This run uses the IHP SG13G2 PDK with a modified .lib file. The gates' delay, capacitance and power values were changed, so the results differ from those of the original IHP SG13G2. The other PDK files (.lef, .gds, wire RC) are unchanged.

<file path="src/rtl/bus_source_arbiter_pkg.sv">
// Shared types and constants for the 32-source round-robin bus arbiter.
// Optional grant watchdog is enabled by defining BUS_ARB_TIMEOUT_EN.
package bus_arb_pkg;

    localparam int unsigned NUM_SRC        = 32;
    localparam int unsigned IDX_W          = 5;
    localparam int unsigned TIMEOUT_CYCLES = 16;

    typedef enum logic [1:0] {
        IDLE  = 2'd0,
        GRANT = 2'd1,
        TURN  = 2'd2
    } state_e;

    // True when the vector has at most one bit set.
    function automatic logic onehot0(input logic [NUM_SRC-1:0] v);
        return (v & (v - {{(NUM_SRC-1){1'b0}}, 1'b1})) == {NUM_SRC{1'b0}};
    endfunction

endpackage

</file>
<file path="src/rtl/bus_source_arbiter_if.sv">
// Request/grant bundle between the bus sources and the arbiter.
// The timeout flag exists only when BUS_ARB_TIMEOUT_EN is defined.
interface bus_source_arbiter_if;
    import bus_arb_pkg::*;

    logic [NUM_SRC-1:0] req;
    logic               done;
    logic [NUM_SRC-1:0] grant;
    logic               grant_valid;
    logic               busy;
`ifdef BUS_ARB_TIMEOUT_EN
    logic               timeout;
`endif

    modport slave (
        input  req,
        input  done,
        output grant,
        output grant_valid,
`ifdef BUS_ARB_TIMEOUT_EN
        output timeout,
`endif
        output busy
    );

    modport master (
        output req,
        output done,
        input  grant,
        input  grant_valid,
`ifdef BUS_ARB_TIMEOUT_EN
        input  timeout,
`endif
        input  busy
    );

endinterface

</file>
<file path="src/rtl/bus_source_arbiter_rr_pick.sv">
// Combinational round-robin picker: first set request at or after last_idx+1,
// wrapping 31 -> 0. Returns an all-zero winner when no request is set.
module rr_pick
    import bus_arb_pkg::*;
(
    input  logic [NUM_SRC-1:0] req,
    input  logic [IDX_W-1:0]   last_idx,
    output logic [NUM_SRC-1:0] winner,
    output logic [IDX_W-1:0]   winner_idx
);

    logic             found_s;
    logic [IDX_W-1:0] probe_s;

    // Scan all 32 positions starting one past the previous winner.
    always_comb begin
        found_s    = 1'b0;
        winner_idx = {IDX_W{1'b0}};
        probe_s    = {IDX_W{1'b0}};
        for (int i = 0; i < NUM_SRC; i++) begin
            probe_s = last_idx + IDX_W'(1) + IDX_W'(i);
            if (!found_s && req[probe_s]) begin
                found_s    = 1'b1;
                winner_idx = probe_s;
            end else begin
                found_s    = found_s;
            end
        end
    end

    // Decode the chosen index back to a one-hot enable.
    always_comb begin
        if (found_s) begin
            winner = {{(NUM_SRC-1){1'b0}}, 1'b1} << winner_idx;
        end else begin
            winner = {NUM_SRC{1'b0}};
        end
    end

endmodule

</file>
<file path="src/rtl/bus_source_arbiter.sv">
// Round-robin bus-drive arbiter: IDLE -> GRANT (held until done) -> TURN -> IDLE.
// Define BUS_ARB_TIMEOUT_EN to add the grant watchdog and sticky timeout flag.
module bus_source_arbiter
    import bus_arb_pkg::*;
#(
    parameter int unsigned NUM_SRC        = bus_arb_pkg::NUM_SRC,
    parameter int unsigned TIMEOUT_CYCLES = bus_arb_pkg::TIMEOUT_CYCLES
) (
    input  logic                 clock,
    input  logic                 clear,
    bus_source_arbiter_if.slave  bus
);

    state_e             state_r;
    state_e             state_nxt_s;
    logic [NUM_SRC-1:0] grant_r;
    logic [NUM_SRC-1:0] grant_nxt_s;
    logic               grant_valid_r;
    logic               busy_r;
    logic [IDX_W-1:0]   last_idx_r;
    logic [IDX_W-1:0]   last_idx_nxt_s;
    logic [NUM_SRC-1:0] winner_s;
    logic [IDX_W-1:0]   winner_idx_s;
    logic               release_s;

    rr_pick u_rr_pick (
        .req        (bus.req),
        .last_idx   (last_idx_r),
        .winner     (winner_s),
        .winner_idx (winner_idx_s)
    );

`ifdef BUS_ARB_TIMEOUT_EN
    localparam int unsigned CNT_W = $clog2(TIMEOUT_CYCLES) + 1;
    localparam logic [CNT_W-1:0] CNT_LIMIT = CNT_W'(TIMEOUT_CYCLES - 1);

    logic [CNT_W-1:0] wd_cnt_r;
    logic             timeout_r;
    logic             forced_s;

    // The watchdog fires on the last permitted grant cycle only if done is absent.
    always_comb begin
        if (state_r == GRANT) begin
            forced_s = !bus.done && (wd_cnt_r == CNT_LIMIT);
        end else begin
            forced_s = 1'b0;
        end
        release_s = bus.done || forced_s;
    end

    // Watchdog counter and sticky timeout flag.
    always_ff @(posedge clock) begin
        if (clear) begin
            wd_cnt_r  <= {CNT_W{1'b0}};
            timeout_r <= 1'b0;
        end else begin
            if (state_r == GRANT && !release_s) begin
                wd_cnt_r <= wd_cnt_r + CNT_W'(1);
            end else begin
                wd_cnt_r <= {CNT_W{1'b0}};
            end
            if (forced_s) begin
                timeout_r <= 1'b1;
            end else begin
                timeout_r <= timeout_r;
            end
        end
    end

    assign bus.timeout = timeout_r;
`else
    // Without the watchdog a grant is held until the source reports done.
    always_comb begin
        release_s = bus.done;
    end
`endif

    // Next-state and next-grant selection.
    always_comb begin
        state_nxt_s    = state_r;
        grant_nxt_s    = grant_r;
        last_idx_nxt_s = last_idx_r;
        case (state_r)
            IDLE: begin
                if (|bus.req) begin
                    state_nxt_s    = GRANT;
                    grant_nxt_s    = winner_s;
                    last_idx_nxt_s = winner_idx_s;
                end else begin
                    grant_nxt_s    = {NUM_SRC{1'b0}};
                end
            end
            GRANT: begin
                if (release_s) begin
                    state_nxt_s = TURN;
                    grant_nxt_s = {NUM_SRC{1'b0}};
                end else begin
                    grant_nxt_s = grant_r;
                end
            end
            TURN: begin
                state_nxt_s = IDLE;
                grant_nxt_s = {NUM_SRC{1'b0}};
            end
            default: begin
                state_nxt_s = IDLE;
                grant_nxt_s = {NUM_SRC{1'b0}};
            end
        endcase
    end

    // State and registered outputs; clear wins over every other input.
    always_ff @(posedge clock) begin
        if (clear) begin
            state_r       <= IDLE;
            grant_r       <= {NUM_SRC{1'b0}};
            grant_valid_r <= 1'b0;
            busy_r        <= 1'b0;
            last_idx_r    <= {IDX_W{1'b1}};
        end else begin
            state_r       <= state_nxt_s;
            grant_r       <= grant_nxt_s;
            grant_valid_r <= |grant_nxt_s;
            busy_r        <= (state_nxt_s == GRANT) || (state_nxt_s == TURN);
            last_idx_r    <= last_idx_nxt_s;
        end
    end

    assign bus.grant       = grant_r;
    assign bus.grant_valid = grant_valid_r;
    assign bus.busy        = busy_r;

endmodule

</file>
<file path="src/flat_wrapper.sv">
// flat-port wrapper written by rule: the top's interface ports become plain ports
module bus_source_arbiter_flat import bus_arb_pkg::*;
#(
    parameter int unsigned NUM_SRC        = bus_arb_pkg::NUM_SRC,
    parameter int unsigned TIMEOUT_CYCLES = bus_arb_pkg::TIMEOUT_CYCLES
)
  (clock, clear, bus_req, bus_done, bus_grant, bus_grant_valid, bus_busy);
  bus_source_arbiter_if bus_i ();
  input  logic clock;
  input  logic clear;
  input wire logic [$bits(bus_i.req)-1:0] bus_req;
  input wire logic [$bits(bus_i.done)-1:0] bus_done;
  output wire logic [$bits(bus_i.grant)-1:0] bus_grant;
  output wire logic [$bits(bus_i.grant_valid)-1:0] bus_grant_valid;
  output wire logic [$bits(bus_i.busy)-1:0] bus_busy;
  assign bus_i.req = bus_req;
  assign bus_i.done = bus_done;
  assign bus_grant = bus_i.grant;
  assign bus_grant_valid = bus_i.grant_valid;
  assign bus_busy = bus_i.busy;
  bus_source_arbiter #(.NUM_SRC(NUM_SRC), .TIMEOUT_CYCLES(TIMEOUT_CYCLES)) u_core (.clock(clock), .clear(clear), .bus(bus_i));
endmodule
</file>
<file path="config.mk">
export PLATFORM = ihp-sg13g2
export DESIGN_NAME = bus_source_arbiter_flat
export DESIGN_NICKNAME = d
export VERILOG_FILES = /design/src/rtl/bus_source_arbiter_pkg.sv /design/src/rtl/bus_source_arbiter_if.sv /design/src/rtl/bus_source_arbiter_rr_pick.sv /design/src/rtl/bus_source_arbiter.sv /design/src/flat_wrapper.sv
export SDC_FILE = /design/constraint.sdc
export NUM_CORES = 1
export LEC_CHECK = 0
export CAP_MARGIN = 5
export CORE_MARGIN = 25
export CORE_UTILIZATION = 45
export CTS_BUF_LIST = sg13g2_buf_2
export DETAILED_ROUTE_END_ITERATION = 7
export DONT_BUFFER_PORTS = 1
export LIB_FILES = /design/modified/sg13g2_stdcell_typ_1p20V_25C.lib
export SLEW_MARGIN = 15
export SYNTH_ARGS = -nofsm -noshare
export SYNTH_HDL_FRONTEND = slang
export SYNTH_SLANG_ARGS = --single-unit
</file>
<file path="constraint.sdc">
create_clock -name clock -period 6.7 [get_ports clock]
set_input_delay 1.34 -clock clock [delete_from_list [all_inputs] [get_ports clock]]
set_output_delay 1.34 -clock clock [all_outputs]
set_load 0.03 [all_outputs]
</file>
<file path="ihp-sg13g2_excerpts/config.mk">
# Excerpt of ihp-sg13g2/config.mk
# A value set with ?= is a default, which the design's own settings replace.
export DONT_USE_CELLS += \
sg13g2_lgcp_1 \
sg13g2_sighold \
sg13g2_slgcp_1 \
sg13g2_dfrbp_2
export CORE_MARGIN ?= 17.5
export PLACE_DENSITY ?= 0.65
export MIN_ROUTING_LAYER    ?= Metal2
export MAX_ROUTING_LAYER    ?= Metal5
</file>
<file path="ihp-sg13g2_excerpts/tech.lef">
# Excerpt of ihp-sg13g2/lef/sg13g2_tech.lef
LAYER Metal1
  TYPE ROUTING ;
  DIRECTION HORIZONTAL ;
  PITCH 0.42 ;
  WIDTH 0.16 ;
END Metal1
LAYER Metal2
  TYPE ROUTING ;
  DIRECTION VERTICAL ;
  PITCH 0.48 ;
  WIDTH 0.20 ;
END Metal2
LAYER Metal3
  TYPE ROUTING ;
  DIRECTION HORIZONTAL ;
  PITCH 0.42 ;
  WIDTH 0.20 ;
END Metal3
LAYER Metal4
  TYPE ROUTING ;
  DIRECTION VERTICAL ;
  PITCH 0.48 ;
  WIDTH 0.20 ;
END Metal4
LAYER Metal5
  TYPE ROUTING ;
  DIRECTION HORIZONTAL ;
  PITCH 0.42 ;
  WIDTH 0.20 ;
END Metal5
# Excerpt of ihp-sg13g2/lef/sg13g2_stdcell.lef
SITE CoreSite
  CLASS CORE ;
  SIZE 0.48 BY 3.78 ;
END CoreSite
</file>
<file path="ihp-sg13g2_excerpts/setRC.tcl">
# Excerpt of ihp-sg13g2/setRC.tcl
# kohm/um and pF/um, for estimates until the routed wires are extracted.
set_layer_rc -layer Metal2 -resistance 2.53519E-03 -capacitance 1.69121E-04
set_layer_rc -layer Metal3 -resistance 1.54329E-03 -capacitance 1.82832E-04
set_layer_rc -layer Metal4 -resistance 6.31424E-04 -capacitance 1.66454E-04
set_layer_rc -layer Metal5 -resistance 6.84051E-04 -capacitance 8.57431E-05
set_wire_rc -signal -resistance 2.07259E-03 -capacitance 1.73072E-04
set_wire_rc -clock -resistance 2.48603E-03 -capacitance 1.44812E-04
</file>
<file path="ihp-sg13g2_excerpts/modified/cells.lib">
/* modified .lib: these are not the original PDK's values */
/* Excerpt of the modified library that the flow read. Cells: for some kinds of gate, the type with
   the most instances after synthesis (run 1). It also covers part of the worst setup path after
   synthesis (run 1). Delay tables are given for some arcs of that path, cut to the rows and columns
   near its slews and loads. Of an arc's conditions, only those that set its delay on the path are
   kept. Further tables are examples, with their first few index points only. Everything else is
   left out. */
/* /design/modified/sg13g2_stdcell_typ_1p20V_25C.lib (modified) */
library (sg13g2_stdcell_typ_1p20V_25C) {
  delay_model : table_lookup;
  capacitive_load_unit (1,pf);
  leakage_power_unit : "1pW";
  time_unit : "1ns";
  voltage_unit : "1V";
  nom_voltage : 1.2;
  power_lut_template (POWER_7x7ds1) {
    variable_1 : input_transition_time;
    variable_2 : total_output_net_capacitance;
  }
  lu_table_template (TIMING_DELAY_7x7ds1) {
    variable_1 : input_net_transition;
    variable_2 : total_output_net_capacitance;
  }
  power_lut_template (passive_POWER_7x1ds1) {
    variable_1 : input_transition_time;
  }
  cell (sg13g2_a22oi_1) {
    area : 10.8486;
    cell_leakage_power : 84.7077;
    pin (Y) {
      direction : "output";
      function : "!((A1*A2)+(B1*B2))";
      timing () {
        related_pin : "A1";
        timing_sense : negative_unate;
        timing_type : combinational;
        when : "(A2 * B1)";
        cell_fall (TIMING_DELAY_7x7ds1) {
          index_1 ("0.0186, 0.0966");
          index_2 ("0.001, 0.0234, 0.039");
          values ( \
            "0.079635, 0.250009, 0.364893", \
            "0.136194, 0.325259, 0.440888" \
          );
        }
      }
      internal_power () {
        related_pin : "B2";
        rise_power (POWER_7x7ds1) {
          index_1 ("0.0186, 0.0966");
          index_2 ("0.001, 0.0234");
          values ( \
            "0.00402827, 0.00440865", \
            "0.00361604, 0.00405665" \
          );
        }
      }
    }
    pin (A1) {
      direction : "input";
      capacitance : 0.00319672;
    }
    pin (A2) {
      direction : "input";
      capacitance : 0.00318856;
    }
    pin (B1) {
      direction : "input";
      capacitance : 0.00312901;
    }
    pin (B2) {
      direction : "input";
      capacitance : 0.00310585;
    }
  }
  cell (sg13g2_and2_1) {
    area : 9.072;
    cell_leakage_power : 61.9245;
    pin (X) {
      direction : "output";
      function : "(A*B)";
    }
    pin (A) {
      direction : "input";
      capacitance : 0.00251713;
    }
    pin (B) {
      direction : "input";
      capacitance : 0.00251076;
    }
  }
  cell (sg13g2_and4_1) {
    area : 14.5152;
    pin (X) {
      direction : "output";
      function : "(A*B*C*D)";
      timing () {
        related_pin : "A";
        timing_sense : positive_unate;
        timing_type : combinational;
        cell_fall (TIMING_DELAY_7x7ds1) {
          index_1 ("0.0966, 0.174, 0.3294");
          index_2 ("0.001, 0.0234");
          values ( \
            "0.134033, 0.212721", \
            "0.164727, 0.245959", \
            "0.208024, 0.295372" \
          );
        }
      }
    }
    pin (A) {
      direction : "input";
      capacitance : 0.00234607;
    }
    pin (B) {
      direction : "input";
      capacitance : 0.00247083;
    }
    pin (C) {
      direction : "input";
      capacitance : 0.00246628;
    }
    pin (D) {
      direction : "input";
      capacitance : 0.00247416;
    }
  }
  cell (sg13g2_buf_1) {
    area : 7.2576;
    cell_leakage_power : 69.4997;
    pin (X) {
      direction : "output";
      function : "A";
      timing () {
        related_pin : "A";
        timing_sense : positive_unate;
        timing_type : combinational;
        cell_fall (TIMING_DELAY_7x7ds1) {
          index_1 ("0.0186, 0.0966, 0.174");
          index_2 ("0.001, 0.0234, 0.039");
          values ( \
            "0.0948569, 0.194204, 0.256993", \
            "0.153866, 0.255845, 0.318753", \
            "0.189758, 0.294235, 0.35734" \
          );
        }
      }
    }
    pin (A) {
      direction : "input";
      capacitance : 0.00169754;
    }
  }
  cell (sg13g2_dfrbpq_1) {
    area : 48.9888;
    cell_leakage_power : 255.258;
    pin (Q) {
      direction : "output";
      function : "IQ";
      timing () {
        related_pin : "CLK";
        timing_sense : non_unate;
        timing_type : rising_edge;
        cell_rise (TIMING_DELAY_7x7ds1) {
          index_1 ("0.0186, 0.0966, 0.174");
          index_2 ("0.001, 0.0234, 0.039");
          values ( \
            "0.259478, 0.367783, 0.439688", \
            "0.321846, 0.431105, 0.503202", \
            "0.364456, 0.473515, 0.545594" \
          );
        }
      }
    }
    pin (CLK) {
      direction : "input";
      capacitance : 0.00274198;
      internal_power () {
        rise_power (passive_POWER_7x1ds1) {
          index_1 ("0.0186, 0.0966");
          values ( \
            "0.0171225, 0.0165238" \
          );
        }
      }
    }
    pin (D) {
      direction : "input";
      capacitance : 0.00140542;
    }
    pin (RESET_B) {
      direction : "input";
      capacitance : 0.00503579;
    }
    ff (IQ,IQN) {
      clear : "RESET_B'";
      clocked_on : "CLK";
      next_state : "D";
    }
  }
  cell (sg13g2_inv_1) {
    area : 5.4432;
    cell_leakage_power : 60.4831;
    pin (Y) {
      direction : "output";
      function : "!(A)";
      timing () {
        related_pin : "A";
        timing_sense : negative_unate;
        timing_type : combinational;
        cell_rise (TIMING_DELAY_7x7ds1) {
          index_1 ("0.0186, 0.0966");
          index_2 ("0.001, 0.0234");
          values ( \
            "0.0248833, 0.102725", \
            "0.0481984, 0.154129" \
          );
        }
      }
    }
    pin (A) {
      direction : "input";
      capacitance : 0.00223661;
    }
  }
  cell (sg13g2_mux2_1) {
    area : 18.144;
    cell_leakage_power : 152.73;
    pin (X) {
      direction : "output";
      function : "(!S*A0)+(S*A1)";
      internal_power () {
        related_pin : "S";
        rise_power (POWER_7x7ds1) {
          index_1 ("0.0186, 0.0966");
          index_2 ("0.001, 0.0234, 0.039");
          values ( \
            "0.011709, 0.0122, 0.0122355", \
            "0.0115912, 0.0120573, 0.0121326" \
          );
        }
      }
    }
    pin (A0) {
      direction : "input";
      capacitance : 0.00278055;
    }
    pin (A1) {
      direction : "input";
      capacitance : 0.00288461;
    }
    pin (S) {
      direction : "input";
      capacitance : 0.00505031;
    }
  }
  cell (sg13g2_mux4_1) {
    area : 38.1024;
    pin (X) {
      direction : "output";
      function : "(A0*(!S0*!S1))+(A1*(S0*!S1))+(A2*(!S0*S1))+(A3*(S0*S1))";
      timing () {
        related_pin : "A0";
        timing_sense : positive_unate;
        timing_type : combinational;
        cell_fall (TIMING_DELAY_7x7ds1) {
          index_1 ("0.0186, 0.0966");
          index_2 ("0.001, 0.0234, 0.039");
          values ( \
            "0.243363, 0.363578, 0.423898", \
            "0.291837, 0.412639, 0.472305" \
          );
        }
      }
    }
    pin (A0) {
      direction : "input";
      capacitance : 0.0027824;
    }
    pin (A1) {
      direction : "input";
      capacitance : 0.00275974;
    }
    pin (A2) {
      direction : "input";
      capacitance : 0.00278105;
    }
    pin (A3) {
      direction : "input";
      capacitance : 0.00284281;
    }
    pin (S0) {
      direction : "input";
      capacitance : 0.00824878;
    }
    pin (S1) {
      direction : "input";
      capacitance : 0.00501805;
    }
  }
  cell (sg13g2_nand2_1) {
    area : 7.2576;
    cell_leakage_power : 49.5598;
    pin (Y) {
      direction : "output";
      function : "!(A*B)";
    }
    pin (A) {
      direction : "input";
      capacitance : 0.00320338;
    }
    pin (B) {
      direction : "input";
      capacitance : 0.00330571;
    }
  }
  cell (sg13g2_nand4_1) {
    area : 10.8864;
    pin (Y) {
      direction : "output";
      function : "!(A*B*C*D)";
      timing () {
        related_pin : "D";
        timing_sense : negative_unate;
        timing_type : combinational;
        cell_fall (TIMING_DELAY_7x7ds1) {
          index_1 ("0.0186, 0.0966");
          index_2 ("0.001, 0.0234");
          values ( \
            "0.126923, 0.399162", \
            "0.166455, 0.443677" \
          );
        }
      }
    }
    pin (A) {
      direction : "input";
      capacitance : 0.00318684;
    }
    pin (B) {
      direction : "input";
      capacitance : 0.00334148;
    }
    pin (C) {
      direction : "input";
      capacitance : 0.00336227;
    }
    pin (D) {
      direction : "input";
      capacitance : 0.00332927;
    }
  }
  cell (sg13g2_nor2_1) {
    area : 7.2576;
    cell_leakage_power : 53.071;
    pin (Y) {
      direction : "output";
      function : "!(A+B)";
      timing () {
        related_pin : "A";
        timing_sense : negative_unate;
        timing_type : combinational;
        cell_rise (TIMING_DELAY_7x7ds1) {
          index_1 ("0.0186, 0.0966, 0.174");
          index_2 ("0.001, 0.0234, 0.039");
          values ( \
            "0.0486596, 0.200584, 0.304727", \
            "0.0761083, 0.236686, 0.34118", \
            "0.0910229, 0.268187, 0.374014" \
          );
        }
      }
    }
    pin (A) {
      direction : "input";
      capacitance : 0.00328393;
    }
    pin (B) {
      direction : "input";
      capacitance : 0.00315258;
    }
  }
  cell (sg13g2_o21ai_1) {
    area : 9.072;
    cell_leakage_power : 75.984;
    pin (Y) {
      direction : "output";
      function : "!((A1+A2)*B1)";
      timing () {
        related_pin : "A1";
        timing_sense : negative_unate;
        timing_type : combinational;
        cell_rise (TIMING_DELAY_7x7ds1) {
          index_1 ("0.0186, 0.0966");
          index_2 ("0.001, 0.0234, 0.039");
          values ( \
            "0.122988, 0.411474, 0.609011", \
            "0.175441, 0.471099, 0.669156" \
          );
        }
      }
    }
    pin (A1) {
      direction : "input";
      capacitance : 0.00333783;
    }
    pin (A2) {
      direction : "input";
      capacitance : 0.00330719;
    }
    pin (B1) {
      direction : "input";
      capacitance : 0.00317753;
    }
  }
  cell (sg13g2_or2_1) {
    area : 9.072;
    cell_leakage_power : 66.6391;
    pin (X) {
      direction : "output";
      function : "(A+B)";
      timing () {
        related_pin : "A";
        timing_sense : positive_unate;
        timing_type : combinational;
        cell_rise (TIMING_DELAY_7x7ds1) {
          index_1 ("0.0186, 0.0966, 0.174");
          index_2 ("0.001, 0.0234");
          values ( \
            "0.0772224, 0.167607", \
            "0.128137, 0.219238", \
            "0.160971, 0.253264" \
          );
        }
      }
    }
    pin (A) {
      direction : "input";
      capacitance : 0.00239469;
    }
    pin (B) {
      direction : "input";
      capacitance : 0.00222821;
    }
  }
  cell (sg13g2_tiehi) {
    area : 7.2576;
    cell_leakage_power : 24.9684;
    pin (L_HI) {
      direction : "output";
      function : "1";
    }
  }
  cell (sg13g2_xnor2_1) {
    area : 14.5152;
    cell_leakage_power : 99.3312;
    pin (Y) {
      direction : "output";
      function : "!(A^B)";
      timing () {
        related_pin : "A";
        timing_sense : non_unate;
        timing_type : combinational;
        cell_rise (TIMING_DELAY_7x7ds1) {
          index_1 ("0.0186, 0.0966");
          index_2 ("0.001, 0.0234, 0.039");
          values ( \
            "0.0766985, 0.262845, 0.389649", \
            "0.115532, 0.308202, 0.435519" \
          );
        }
      }
    }
    pin (A) {
      direction : "input";
      capacitance : 0.00500339;
    }
    pin (B) {
      direction : "input";
      capacitance : 0.0045286;
    }
  }
}
</file>
(results with the modified .lib)
-- Word-level counts from Yosys, hierarchy flattened
Index checks and enable logic that the tools add are counted.
- input port bits: 35
- register bits after elaboration: 41
- output and inout port bits: 34
- reductions and logical operators: 67
- mux-type cells: 135
- equality and inequality tests: 3
- add/subtract/negate cells: 32
- shifts and indexed selects: 1
- magnitude comparators: 32
- operators with widths (cell ; count):
    5-bit by 6-bit < comparator with 1-bit output (second input constant) ; 32
    1-bit binary-select mux with 5-bit select ; 32
    5-bit 2-to-1 mux ; 32
    32-bit 2-to-1 mux ; 3
    5-bit adder (second input constant) ; 16
    1-bit 2-to-1 mux ; 64
    32-bit one-hot mux with 2 select lines ; 1
    32-bit OR reduction ; 2
    5-bit by 4-bit adder with 5-bit output (second input constant) ; 8
    1-bit by 5-bit << shifter with 32-bit output (first input constant) ; 1
    1-bit logical AND ; 31
    1-bit zero test ; 31
    5-bit by 3-bit adder with 5-bit output (second input constant) ; 4
    5-bit by 1-bit adder with 5-bit output (second input constant) ; 2
    5-bit by 2-bit adder with 5-bit output (second input constant) ; 2
    2-bit by 1-bit equality test with 1-bit output (second input constant) ; 2
    2-bit 2-to-1 mux ; 2
    2-bit one-hot mux with 2 select lines ; 1
    2-bit equality test (second input constant) ; 1
    2-bit zero test ; 1
    2-bit AND reduction ; 1
    1-bit logical OR ; 1

-- Depth between registers and ports, before layout
Gate-level depths: netlist (run 1).
- depth after elaboration: 102
- gate-level depth with buffers: 24
- gate-level depth less buffers: 14

-- Cells and area by module
Synthesis (run 1) repeated with hierarchy kept, for this count alone.
- cell total of the unflattened synthesis: 1223
- area total of the unflattened synthesis: 16106.6 um2
- by module, submodules not included (module ; cells an instance ; times used ; seq. area each (um2) ; area an instance (um2)):
    rr_pick ; 1016 ; 1 ; 0.0 ; 12477.8
    bus_source_arbiter ; 207 ; 1 ; 2008.5 ; 3628.8

-- Least setup slack after synthesis (run 1)
Ideal clock, no wire load.
- path type: input to register
- start point: in bus_req[8]
- end point: reg u_core.grant_valid_r, in the netlist u_core.bus.grant_valid
- stages on the path: 19
- buffers on the path: 5
- setup slack: 0.800 ns
- arrival: 5.672 ns
- library setup time: 0.227 ns
- cell sequence: buf_1 -> mux2_1 -> mux4_1 -> buf_2 -> mux4_1 -> nor2_1 -> and4_1 -> buf_8 -> nand4_1 -> nor4_2 -> buf_8 -> a22oi_1 -> a21oi_1 -> a22oi_1 -> buf_4 -> a221oi_1 -> a22oi_1 -> and4_1 -> a21oi_2
- longest elaborated chain between the ends: 101
- elaborated cells between the ends (all ways): 196
- those cells by class: shift: 1; mux: 131; reduce/logical: 64
- ends and longest elaborated chain (what ; line ; text):
    start, declared ; flat_wrapper.sv:11 ; input wire logic [$bits(bus_i.req)-1:0] bus_req;
    1-bit binary-select mux with 5-bit select ; bus_source_arbiter_rr_pick.sv:22 ; if (!found_s && req[probe_s]) begin
    1-bit 2-to-1 mux (implied by the code) ; bus_source_arbiter_rr_pick.sv:22 ;
    1-bit 2-to-1 mux ; bus_source_arbiter_rr_pick.sv:22 ;
    1-bit zero test ; bus_source_arbiter_rr_pick.sv:22 ;
    1-bit logical AND ; bus_source_arbiter_rr_pick.sv:22 ;
    1-bit 2-to-1 mux ; bus_source_arbiter_rr_pick.sv:22 ;
    1-bit zero test ; bus_source_arbiter_rr_pick.sv:22 ;
    1-bit logical AND ; bus_source_arbiter_rr_pick.sv:22 ;
    [85 not listed] ; n/a ;
    1-bit zero test ; bus_source_arbiter_rr_pick.sv:22 ;
    1-bit logical AND ; bus_source_arbiter_rr_pick.sv:22 ;
    5-bit 2-to-1 mux ; bus_source_arbiter_rr_pick.sv:22 ;
    1-bit by 5-bit << shifter with 32-bit output ; bus_source_arbiter_rr_pick.sv:34 ; winner = {{(NUM_SRC-1){1'b0}}, 1'b1} << winner_idx;
    32-bit 2-to-1 mux ; bus_source_arbiter_rr_pick.sv:33 ; if (found_s) begin
    32-bit 2-to-1 mux (*) ; bus_source_arbiter.sv:85 ; if (|bus.req) begin
    32-bit one-hot mux with 2 select lines (*) ; bus_source_arbiter.sv:83 ; case (state_r)
    32-bit OR reduction (*) ; bus_source_arbiter.sv:123 ; grant_valid_r <= |grant_nxt_s;
    end signal, assigned ; bus_source_arbiter.sv:123 ;
    end, declared ; bus_source_arbiter.sv:18 ; logic grant_valid_r;
Mark *: on every way between the ends. The rest lies on a longest branch, timed or not. The select of a mux whose other input is x is not followed.
A chain may end at the register's enable or synchronous reset.

-- Worst setup path after layout (run 1)
- start point: reg u_core.last_idx_r[1]
- end point: reg u_core.grant_r[6], in the netlist u_core.bus.grant[6]
- longest elaborated chain between the ends: 101
- elaborated cells between the ends (all ways): 226
- those cells by class: add/sub: 32; shift: 1; mux: 131; reduce/logical: 62
- ends and longest elaborated chain (what ; line ; text):
    start, declared ; bus_source_arbiter.sv:20 ; logic [IDX_W-1:0] last_idx_r;
    start signal, assigned ; bus_source_arbiter.sv:119 ; last_idx_r <= {IDX_W{1'b1}};
    start signal, assigned ; bus_source_arbiter.sv:125 ; last_idx_r <= last_idx_nxt_s;
    5-bit by 1-bit adder with 5-bit output (*) ; bus_source_arbiter_rr_pick.sv:21 ; probe_s = last_idx + IDX_W'(1) + IDX_W'(i);
    branches (longest 97 deep; another with 5-bit by 1-bit adder with 5-bit output) ; n/a ;
    32-bit 2-to-1 mux (*) ; bus_source_arbiter_rr_pick.sv:33 ;
    32-bit 2-to-1 mux (*) ; bus_source_arbiter.sv:85 ;
    32-bit one-hot mux with 2 select lines (*) ; bus_source_arbiter.sv:83 ;
    end signal, assigned ; bus_source_arbiter.sv:116 ; grant_r <= {NUM_SRC{1'b0}};
    end signal, assigned ; bus_source_arbiter.sv:122 ; grant_r <= grant_nxt_s;
    end, declared ; bus_source_arbiter.sv:16 ; logic [NUM_SRC-1:0] grant_r;
Mark *: on every way between the ends. The select of a mux whose other input is x is not followed.

-- Cells and area after synthesis (run 1), for the excerpt's cell types
- instances and area (cell ; count ; area of all instances (um2)):
    nor2_1 ; 115 ; 834.6
    mux2_1 ; 102 ; 1850.7
    a22oi_1 ; 83 ; 900.4
    buf_1 ; 74 ; 537.1
    nand2_1 ; 65 ; 471.7
    o21ai_1 ; 55 ; 499.0
    mux4_1 ; 52 ; 1981.3
    and2_1 ; 45 ; 408.2
    dfrbpq_1 ; 41 ; 2008.5
    inv_1 ; 39 ; 212.3
    nand4_1 ; 25 ; 272.2
    xnor2_1 ; 21 ; 304.8
    and4_1 ; 16 ; 232.2
    or2_1 ; 13 ; 117.9
    tiehi ; 1 ; 7.3
    other types (26) ; 400 ; 4831.7
    total ; 1147 ; 15470.1

-- Cell delays on the worst setup path before layout (run 1)
Ideal clock, no wire load.
- path type: input to register
- arrival at the input port: 1.3400 ns
- arcs (cell ; timing arc ; edge in and out ; input slew (ns) ; load capacitance (pF) ; cell delay (ns)):
    buf_1 ; A->X ; fall->fall ; 0.0000 ; 0.0171 ; 0.1518
    mux2_1 ; A0->X ; fall->fall ; 0.1101 ; 0.0111 ; 0.2542
    mux4_1 ; A1->X ; fall->fall ; 0.0909 ; 0.0019 ; 0.2940
    buf_2 ; A->X ; fall->fall ; 0.0551 ; 0.0210 ; 0.1893
    mux4_1 ; A0->X ; fall->fall ; 0.0820 ; 0.0094 ; 0.3282
    nor2_1 ; A->Y ; fall->rise ; 0.0964 ; 0.0126 ; 0.1592
    and4_1 ; D->X ; rise->rise ; 0.1519 ; 0.0065 ; 0.2741
    buf_8 ; A->X ; rise->rise ; 0.0790 ; 0.0281 ; 0.1726
    nand4_1 ; D->Y ; rise->fall ; 0.0542 ; 0.0156 ; 0.3241
    nor4_2 ; C->Y ; fall->rise ; 0.3228 ; 0.0097 ; 0.2458
    buf_8 ; A->X ; rise->rise ; 0.2044 ; 0.0409 ; 0.2551
    a22oi_1 ; A1->Y ; rise->fall ; 0.0750 ; 0.0063 ; 0.1637
    a21oi_1 ; A2->Y ; fall->rise ; 0.1584 ; 0.0032 ; 0.1983
    a22oi_1 ; B2->Y ; rise->fall ; 0.1230 ; 0.0027 ; 0.1315
    buf_4 ; A->X ; fall->fall ; 0.1126 ; 0.0223 ; 0.2161
    a221oi_1 ; A1->Y ; fall->rise ; 0.0630 ; 0.0130 ; 0.4143
    a22oi_1 ; B2->Y ; rise->fall ; 0.4142 ; 0.0054 ; 0.2462
    and4_1 ; A->X ; fall->fall ; 0.2307 ; 0.0062 ; 0.1998
    a21oi_2 ; A2->Y ; fall->rise ; 0.0514 ; 0.0014 ; 0.1142
- arrival: 5.6724 ns
- required time: 6.4729 ns
- setup slack: 0.8005 ns

(results with the modified .lib)
==> results of run 1 <==
## flip-flops by register name (all words and copies together), names as in the netlist
| register | cells |
|---|---|
| u_core.bus.grant | 32 |
| u_core.last_idx_r | 5 |
| u_core.state_r | 2 |
| u_core.bus.grant_valid | 1 |
| u_core.bus.busy | 1 |
## worst max path at each step
| stage | start | to | slack (ps) |
|---|---|---|---|
| detailed placement | u_core.last_idx_r[1]$_SDFFE_PP1P_ | u_core.bus.grant[27]$_SDFF_PP0_ | -110 |
| global route | u_core.last_idx_r[1]$_SDFFE_PP1P_ | u_core.bus.grant[25]$_SDFF_PP0_ | -10 |
| floorplan | bus_req[8] | u_core.bus.grant_valid$_SDFF_PP0_ | 800 |
| global placement | u_core.last_idx_r[1]$_SDFFE_PP1P_ | u_core.bus.grant[25]$_SDFF_PP0_ | -60 |
| finish | u_core.last_idx_r[1]$_SDFFE_PP1P_ | u_core.bus.grant[6]$_SDFF_PP0_ | 320 |
| CTS | u_core.last_idx_r[1]$_SDFFE_PP1P_ | u_core.bus.grant[18]$_SDFF_PP0_ | 80 |
## cells in the final DEF, fill, tap and decap left out, types with 44 or more instances in the layout
cell | netlist | layout
a21oi_1 | 46 | 46
a221oi_1 | 44 | 44
a22oi_1 | 83 | 83
and2_1 | 45 | 44
buf_1 | 74 | 140
inv_1 | 39 | 46
mux2_1 | 102 | 102
mux4_1 | 52 | 52
nand2_1 | 65 | 65
nor2_1 | 115 | 115
o21ai_1 | 55 | 55
## final cells by class
cell class	instances	area (µm²)
fill	2128	18140
multi-input combinational	905	11400
sequential	41	2012
timing repair buffer	174	1335
tie	41	297.6
inverter	41	226.8
clock buffer	9	81.65
clock inverter	7	38.10
## per-stage QoR
| step | hold WS [ps] | cell area [µm²] | cells | setup slack (ps) |
|---|---|---|---|---|
| after detailed placement | 641.0 | 14960 | 1169 | -111.8 |
| after global placement | 654.1 | 14960 | 1169 | -64.52 |
| final | 696.6 | 15390 | 1218 | 317.8 |
| after CTS | 704.9 | 15110 | 1188 | 80.81 |
| after floorplan | 552.9 | 15760 | 1187 | 800.5 |
| after global routing | 737.6 | 15390 | 1218 | -13.54 |
## layer usage
metal	wire length, µm	up-vias
Metal1	-	4400
Metal2	19030	4573
Metal3	19900	566
Metal4	4781	7
Metal5	21	-
## cell families after synthesis
kind of cell,count (synthesis),share of synthesized area [%]
buffers and inverters,200,13.42
DFF,41,12.98
and+or+nand+nor,476,28.64
xor gates and xnor gates,23,2.158
AOI/OAI and AO/OA,250,17.72
muxes,156,25.03
other,1,0.04691
## repair_timing
| item | CTS | global route |
|---|---|---|
| setup buffers | 3 | 30 |
| gates cloned | 0 | 0 |
| resized for setup | 1 | 20 |
| endpoints found under the setup margin | 4 | 33 |
| pin swaps | 2 | 11 |
## worst min-delay path: cells and delay by family, from the launching register on
family,cells,cell delay [ps]
flip-flops,1,420
AND/OR/NAND/NOR,2,250
==> run metrics, run 1 <==
Critical Path AT 6660 ps; # clock sinks 41; Die Area 55430 µm²; total grt overflow 0; RR Startpoint u_core.last_idx_r[1]$_SDFFE_PP1P_; die height 235.4 µm; Worst path most repeated cell a22oi_1; minimum clock period after layout 6382 ps; largest net degree at the start of global routing 42; CTS tree done; I/O pin cnt 69; Metal3 usage in global routing 16.39%; vias in the first global route 9114; input/output buffers 0; Yosys top cell by area dfrbpq_1; actual slew at the worst max-slew pin 589.7 ps; CTS root buf buf_2; Area contributors post-synth dfrbpq_1 (13%), mux4_1 (13%), mux2_1 (12%), a22oi_1 (5.8%), nor2_1 (5.4%); top post-synthesis cells by count nor2_1 (115), mux2_1 (102), a22oi_1 (83); final hold violations 0; endpoints failing setup 0; DR iter-0 viols 1014; crit path cell chain buf_1 -> buf_2 -> mux2_1 -> mux4_1 -> a22oi_1 -> nand2_1 -> a221oi_1 -> buf_2 -> nand4_1 -> buf_1 -> nor3_2 -> a22oi_1 -> a21oi_1 -> a22oi_1 -> buf_1 -> and2_1 -> nor3_1 -> a22oi_1 -> nor2_1; Metal2 Resource Use GR 23.62%; Max Cap Viol 0; Initial Utilization 46.15%; HP Start u_core.state_r[0]$_SDFF_PP0_; CP max stage delay 460 ps; Vias/cell 7.837; TritonCTS buffer count 9; htree depth 3; die width 235.4 µm; critical path class reg -> reg; top cell type's share of synthesized area 12.98%; worst-case clock buffer depth 2; Slew headroom 76.48%; global-route Metal4 utilization 1.510%; Pre-Repair DR Iteration Count 5; Std-Cell Rows 48; Critical Path End Type flop; Final GP Congestion 0.5907; Fin Clk Skew 16.96 ps; top_reg_cell synth dfrbpq_1; area of the core 33530 µm²; max-fanout violation count 0; first-pass GRT wire length 64.89 mm; fin crit share 95.26%; CP max-delay cell dfrbpq_2; Antenna diodes 0; Avg Cell Area, Syn 13.49 µm²; Synth Cell Area 15470 µm²; Hold Path Class reg -> reg; Clock Pin Slew Worst Setup and Hold Paths 130 ps; setup TNS 0 ps; DP HPWL 36.40 mm; DR vias 9546; final wirelength 43.74 mm; Layout area overhead -0.5157%; CP max FO 8; Slew Limit Fails 0; Remaining DRCs 0; clock latency on the worst-skew pair 490 ps; sequential cell area fraction in the yosys report 12.98%; Synth Instances 1147; status finished clean; cts-stage hold buffer count 0; crit-path leading delay family buffers and inverters; final antenna-violating net count 0; GRT Max-Usage Layer Metal2; Final Util 45.91%; Yosys warning count 1; WP buf/inv 5; Worst R2R Path Depth 19; CP required 6980 ps; # Taps 0; FF+latch count, synth 41; Peak Freq 0.1567 GHz; Tot GR Track Use 10.15%; r2r endpoint u_core.bus.grant[6]$_SDFF_PP0_; Worst Hold Path Cells 2; Reg2Reg Setup Slack 320 ps; Worst Hold End u_core.state_r[1]$_SDFF_PP0_; initial antenna violation count 0; synth unique cells 41; per-cell routed wire length 35.91 µm; cell with the most instances after synthesis nor2_1; share of cells above drive strength 1 5.911%; nets@finish 1248; CP Depth 19; Worst Setup Start Kind flop
Power of run 1 is not shown: default switching activity piles up to over one toggle a cycle in this logic, so the estimate is an artifact.
==> inputs of run 2 (changes only) <==
Clock period 6.7 ns to 6.5 ns, I/O delays scaled along.
(results with the modified .lib)
==> run 2 against run 1 <==
  * Setup slack worse by 180 ps
  * First-iteration DRC count down 7.4%
  * Clock skew up 33 ps
  * Utilization up 1.6 points
  * Final cell count up 4.9%
  * Critical path depth up 2
  * Maximum frequency up 0.26%
==> run metrics, run 2 (synthesis gave the netlist of run 1 again) <==
die height 235.4 µm; final hold violations 0; # clock sinks 41; CTS tree done; Worst Setup Start Kind flop; Cells after DPL 1218; Tot GR Track Use 10.54%; CP max stage delay 500 ps; die width 235.4 µm; Hold Path Class reg -> reg; Slew Limit Fails 0; nets@finish 1308; CTS root buf buf_2; Die Area 55430 µm²; Clock Pin Slew Worst Setup and Hold Paths 170 ps; max-fanout violation count 0; share of cells above drive strength 1 7.903%; fin crit share 97.94%; final antenna-violating net count 0; # Taps 0; CP max-delay cell nand3_1; input/output buffers 0; initial antenna violation count 0; area of the core 33530 µm²; worst-case clock buffer depth 2; fin cells 1278; htree depth 3; CP required 6770 ps; DP HPWL 38.14 mm; total grt overflow 0; Final GP Congestion 0.5918; Std-Cell Rows 48; Fin Clk Skew 50.19 ps; DR vias 9800; commonest non-fill, non-tap cell in the layout buf_1; I/O pin cnt 69; most frequent cells in the layout buf_1 (178), nor2_1 (114), mux2_1 (102); vias in the first global route 9325; per-cell routed wire length 35.59 µm; Critical Path AT 6640 ps; status finished clean; TritonCTS buffer count 9; endpoints failing setup 0; actual slew at the worst max-slew pin 655.9 ps; Peak Freq 0.1571 GHz; critical path class reg -> reg; Critical Path End Type flop; Pre-Repair DR Iteration Count 5; DR iter-0 viols 939; max reg flops 32; Slew headroom 73.84%; Vias/cell 7.668; Remaining DRCs 0; largest net degree at the start of global routing 42; Antenna diodes 0; Layout area overhead 3.048%; Worst path most repeated cell buf_2; Max Cap Viol 0; Initial Utilization 46.15%; Fill cells 2095; clock latency on the worst-skew pair 520 ps; cts-stage hold buffer count 0; CP max FO 8; crit path cell chain buf_2 -> buf_1 -> or3_1 -> a221oi_1 -> buf_4 -> mux2_1 -> a22oi_1 -> nand3_1 -> buf_1 -> nand4_1 -> buf_2 -> buf_2 -> o21ai_1 -> a221oi_1 -> a21o_1 -> nand4_1 -> buf_2 -> nor3_1 -> buf_2 -> a22oi_1 -> nor2_1; first-pass GRT wire length 67.05 mm; minimum clock period after layout 6366 ps; final wirelength 45.49 mm; hold slack 694.3 ps
-- run 2: layer usage --
| metal | global-route usage (%) | wire [µm] |
|---|---|---|
| Metal5 | 0 | 96 |
| Metal4 | 1.170 | 4737 |
| Metal3 | 17.16 | 20770 |
| Metal2 | 24.71 | 19890 |
-- run 2: repair_timing --
| item | in CTS | in global routing |
|---|---|---|
| endpoints found under the setup margin | 17 | 36 |
| cloned | 0 | 0 |
| pin swaps | 2 | 24 |
| setup buffers | 3 | 41 |
| resized for setup | 4 | 35 |
-- run 2: cell type report --
type / instances / area, µm² / share of cell area, %
clock inverters: 7 / 38.10 / 0.2390
tie cells: 41 / 297.6 / 1.866
clock buffers: 9 / 81.65 / 0.5121
repair buffers: 234 / 1843 / 11.56
flip-flops and latches: 41 / 2014 / 12.63
multi-input cells: 905 / 11440 / 71.77
inverters: 41 / 226.8 / 1.422
-- run 2: worst paths after layout --
| path | startpoint | endpoint | slack [ps] | cells past startpoint |
|---|---|---|---|---|
| worst max-delay path | u_core.last_idx_r[0]$_SDFFE_PP1P_ | u_core.bus.grant[16]$_SDFF_PP0_ | 130 | 21 |
| worst max register to register | u_core.last_idx_r[0]$_SDFFE_PP1P_ | u_core.bus.grant[16]$_SDFF_PP0_ | 130 | 21 |
| worst min register to register | u_core.state_r[0]$_SDFF_PP0_ | u_core.state_r[1]$_SDFF_PP0_ | 690 | 2 |
| worst min-delay path | u_core.state_r[0]$_SDFF_PP0_ | u_core.state_r[1]$_SDFF_PP0_ | 690 | 2 |
-- run 2: through the flow --
stage / setup WS [ps] / instance area (µm²) / util [%] / setup TNS [ps]
after detailed placement: -31.95 / 15340 / 45.76 / -32.49
after CTS: 2.005 / 15490 / 46.21 / 0
after global placement: -1.539 / 15340 / 45.76 / -1.539
after floorplan: 640.5 / 15760 / - / 0
final: 134.1 / 15940 / 47.55 / 0
after global routing: -141.5 / 15940 / 47.55 / -1083
-- run 2: worst max-delay path, delay by kind of cell (launching register included) --
kind	cells	cell delay, ps
buffers and inverters	8	2240
AOI/OAI and AO/OA	6	1770
and+or+nand+nor	6	1350
DFF	1	450
muxes	1	290
Power of run 2 is left out for the same reason.
==> inputs of run 3 (changes only) <==
Settings changed: CORE_UTILIZATION 45 to 57, PLACE_DENSITY set to 0.72.
(results with the modified .lib)
==> run 3 against run 2 <==
  * Routed wire length down 4.1%
  * Setup slack worse by 1.2 ps
  * Maximum frequency hardly changed
  * Final area shrank 1.3%
  * Critical path depth down 1
  * Die area is 17% lower
  * Flip-flop and latch count is the same
  * Final cell count is 1.9% lower
  * Utilization rose by 11 points
  * Via count is 0.40% higher
  * Critical path type unchanged
  * Largest cell class unchanged
==> run metrics, run 3 (synthesis gave the netlist of run 1 again) <==
Slew Limit Fails 0; vias in the first global route 9012; nets@finish 1284; # clock sinks 41; RR Startpoint u_core.last_idx_r[3]$_SDFFE_PP1P_; max reg flops 32; final hold violations 0; total grt overflow 0; HP Start u_core.state_r[1]$_SDFF_PP0_; endpoints failing setup 0; Clock Pin Slew Worst Setup and Hold Paths 130 ps; CP startpoint u_core.last_idx_r[3]$_SDFFE_PP1P_; share of cells above drive strength 1 7.018%; area of the core 26680 µm²; Final GP Congestion 0.6025; Remaining DRCs 0; clock latency on the worst-skew pair 500 ps; r2r endpoint u_core.bus.grant_valid$_SDFF_PP0_; die width 214.8 µm; Critical Path End Type flop; final wirelength 43.64 mm; CTS root buf buf_2; DP HPWL 36.43 mm; status finished clean; fin cells 1254; actual slew at the worst max-slew pin 578.4 ps; Cells after DPL 1197; per-cell routed wire length 34.80 µm; Worst R2R Path Depth 20; minimum clock period after layout 6367 ps; Placed Area 15180 µm²; final antenna-violating net count 0; Hold Path Class reg -> reg; Setup crit end u_core.bus.grant_valid$_SDFF_PP0_; CP max FO 8; die height 214.8 µm; Tot GR Track Use 12.18%; worst slack, placed -14.21 ps; Std-Cell Rows 43; I/O pin cnt 69; Max Cap Viol 0; Pre-Repair DR Iteration Count 6; TritonCTS buffer count 9; largest net degree at the start of global routing 42; Peak Freq 0.1571 GHz; hold slack 670.2 ps; Critical Path AT 6690 ps; Slew headroom 76.93%; Initial Utilization 57.99%; critical path class reg -> reg; Worst Setup Start Kind flop; most frequent cells in the layout buf_1 (163), nor2_1 (114), mux2_1 (102); Layout area overhead 1.724%; CP required 6820 ps; design area 15740 µm²; Vias/cell 7.846; initial antenna violation count 0; DR vias 9839; CTS tree done; commonest non-fill, non-tap cell in the layout buf_1; htree depth 3; fin crit share 97.95%; first-pass GRT wire length 64.17 mm; Final WS setup 132.9 ps; Die Area 46120 µm²; Reg2Reg Setup Slack 130 ps; Fin Clk Skew 16.50 ps; Antenna diodes 0; max-fanout violation count 0; # Taps 0; input/output buffers 0; DR iter-0 viols 961; worst-case clock buffer depth 2
[run 3: cell type report]
class	count	area [µm²]
Timing Repair Buffer	210	1671
Clock inverter	7	38.10
Fill cell	1535	10940
Tie cell	41	297.6
Inverter	41	228.6
Clock buffer	9	81.65
Sequential cell	41	2012
Multi-Input combinational cell	905	11410
[run 3: timing repair]
action / CTS / global route
setup buffers: 3 / 38
endpoints found under the hold margin: 0 / 0
pin swaps: 2 / 18
gates resized for setup: 0 / 35
hold buffers: 0 / 0
cloned: 0 / 0
setup endpoints to repair: 23 / 37
[run 3: worst max-delay path, stage by stage, from the launching register on]
cell	delay, ps
dfrbpq_1	640
buf_2	430
buf_2	270
a21oi_1	140
xnor2_1	440
mux4_1	590
nor2_1	230
and4_2	390
nand4_1	200
buf_2	260
nor4_2	250
buf_2	310
buf_1	200
a22oi_1	220
a21oi_1	230
a22oi_1	200
buf_2	290
and3_1	180
a221oi_1	280
and4_1	310
a21oi_2	130
[run 3: layer usage]
layer / GRT usage, % / routed length [µm] / vias up / part of all wire [%]
Metal5: 0 / 168 / - / 0.38
Metal4: 1.558 / 5289 / 16 / 12
Metal3: 19.89 / 19760 / 737 / 45
Metal2: 28.28 / 18420 / 4609 / 42
Metal1: - / - / 4477 / -
[run 3: worst min-delay path by stage]
stage                                        end  slack [ps]  cells after the start
detailed placement  u_core.state_r[1]$_SDFF_PP0_         610                      3
global route        u_core.state_r[1]$_SDFF_PP0_         720                      3
CTS                 u_core.state_r[1]$_SDFF_PP0_         660                      3
finish              u_core.state_r[1]$_SDFF_PP0_         670                      3
global placement    u_core.state_r[1]$_SDFF_PP0_         600                      3
floorplan           u_core.state_r[1]$_SDFF_PP0_         550                      3
[run 3: per-stage QoR]
stage | utilization, % | TNS [ps]
after detailed placement | 56.89 | -65.12
final | 58.99 | 0
after global routing | 58.99 | -407.3
after floorplan | - | 0
after global placement | 56.89 | 0
after CTS | 57.43 | 0
Power of run 3 is left out for the same reason.
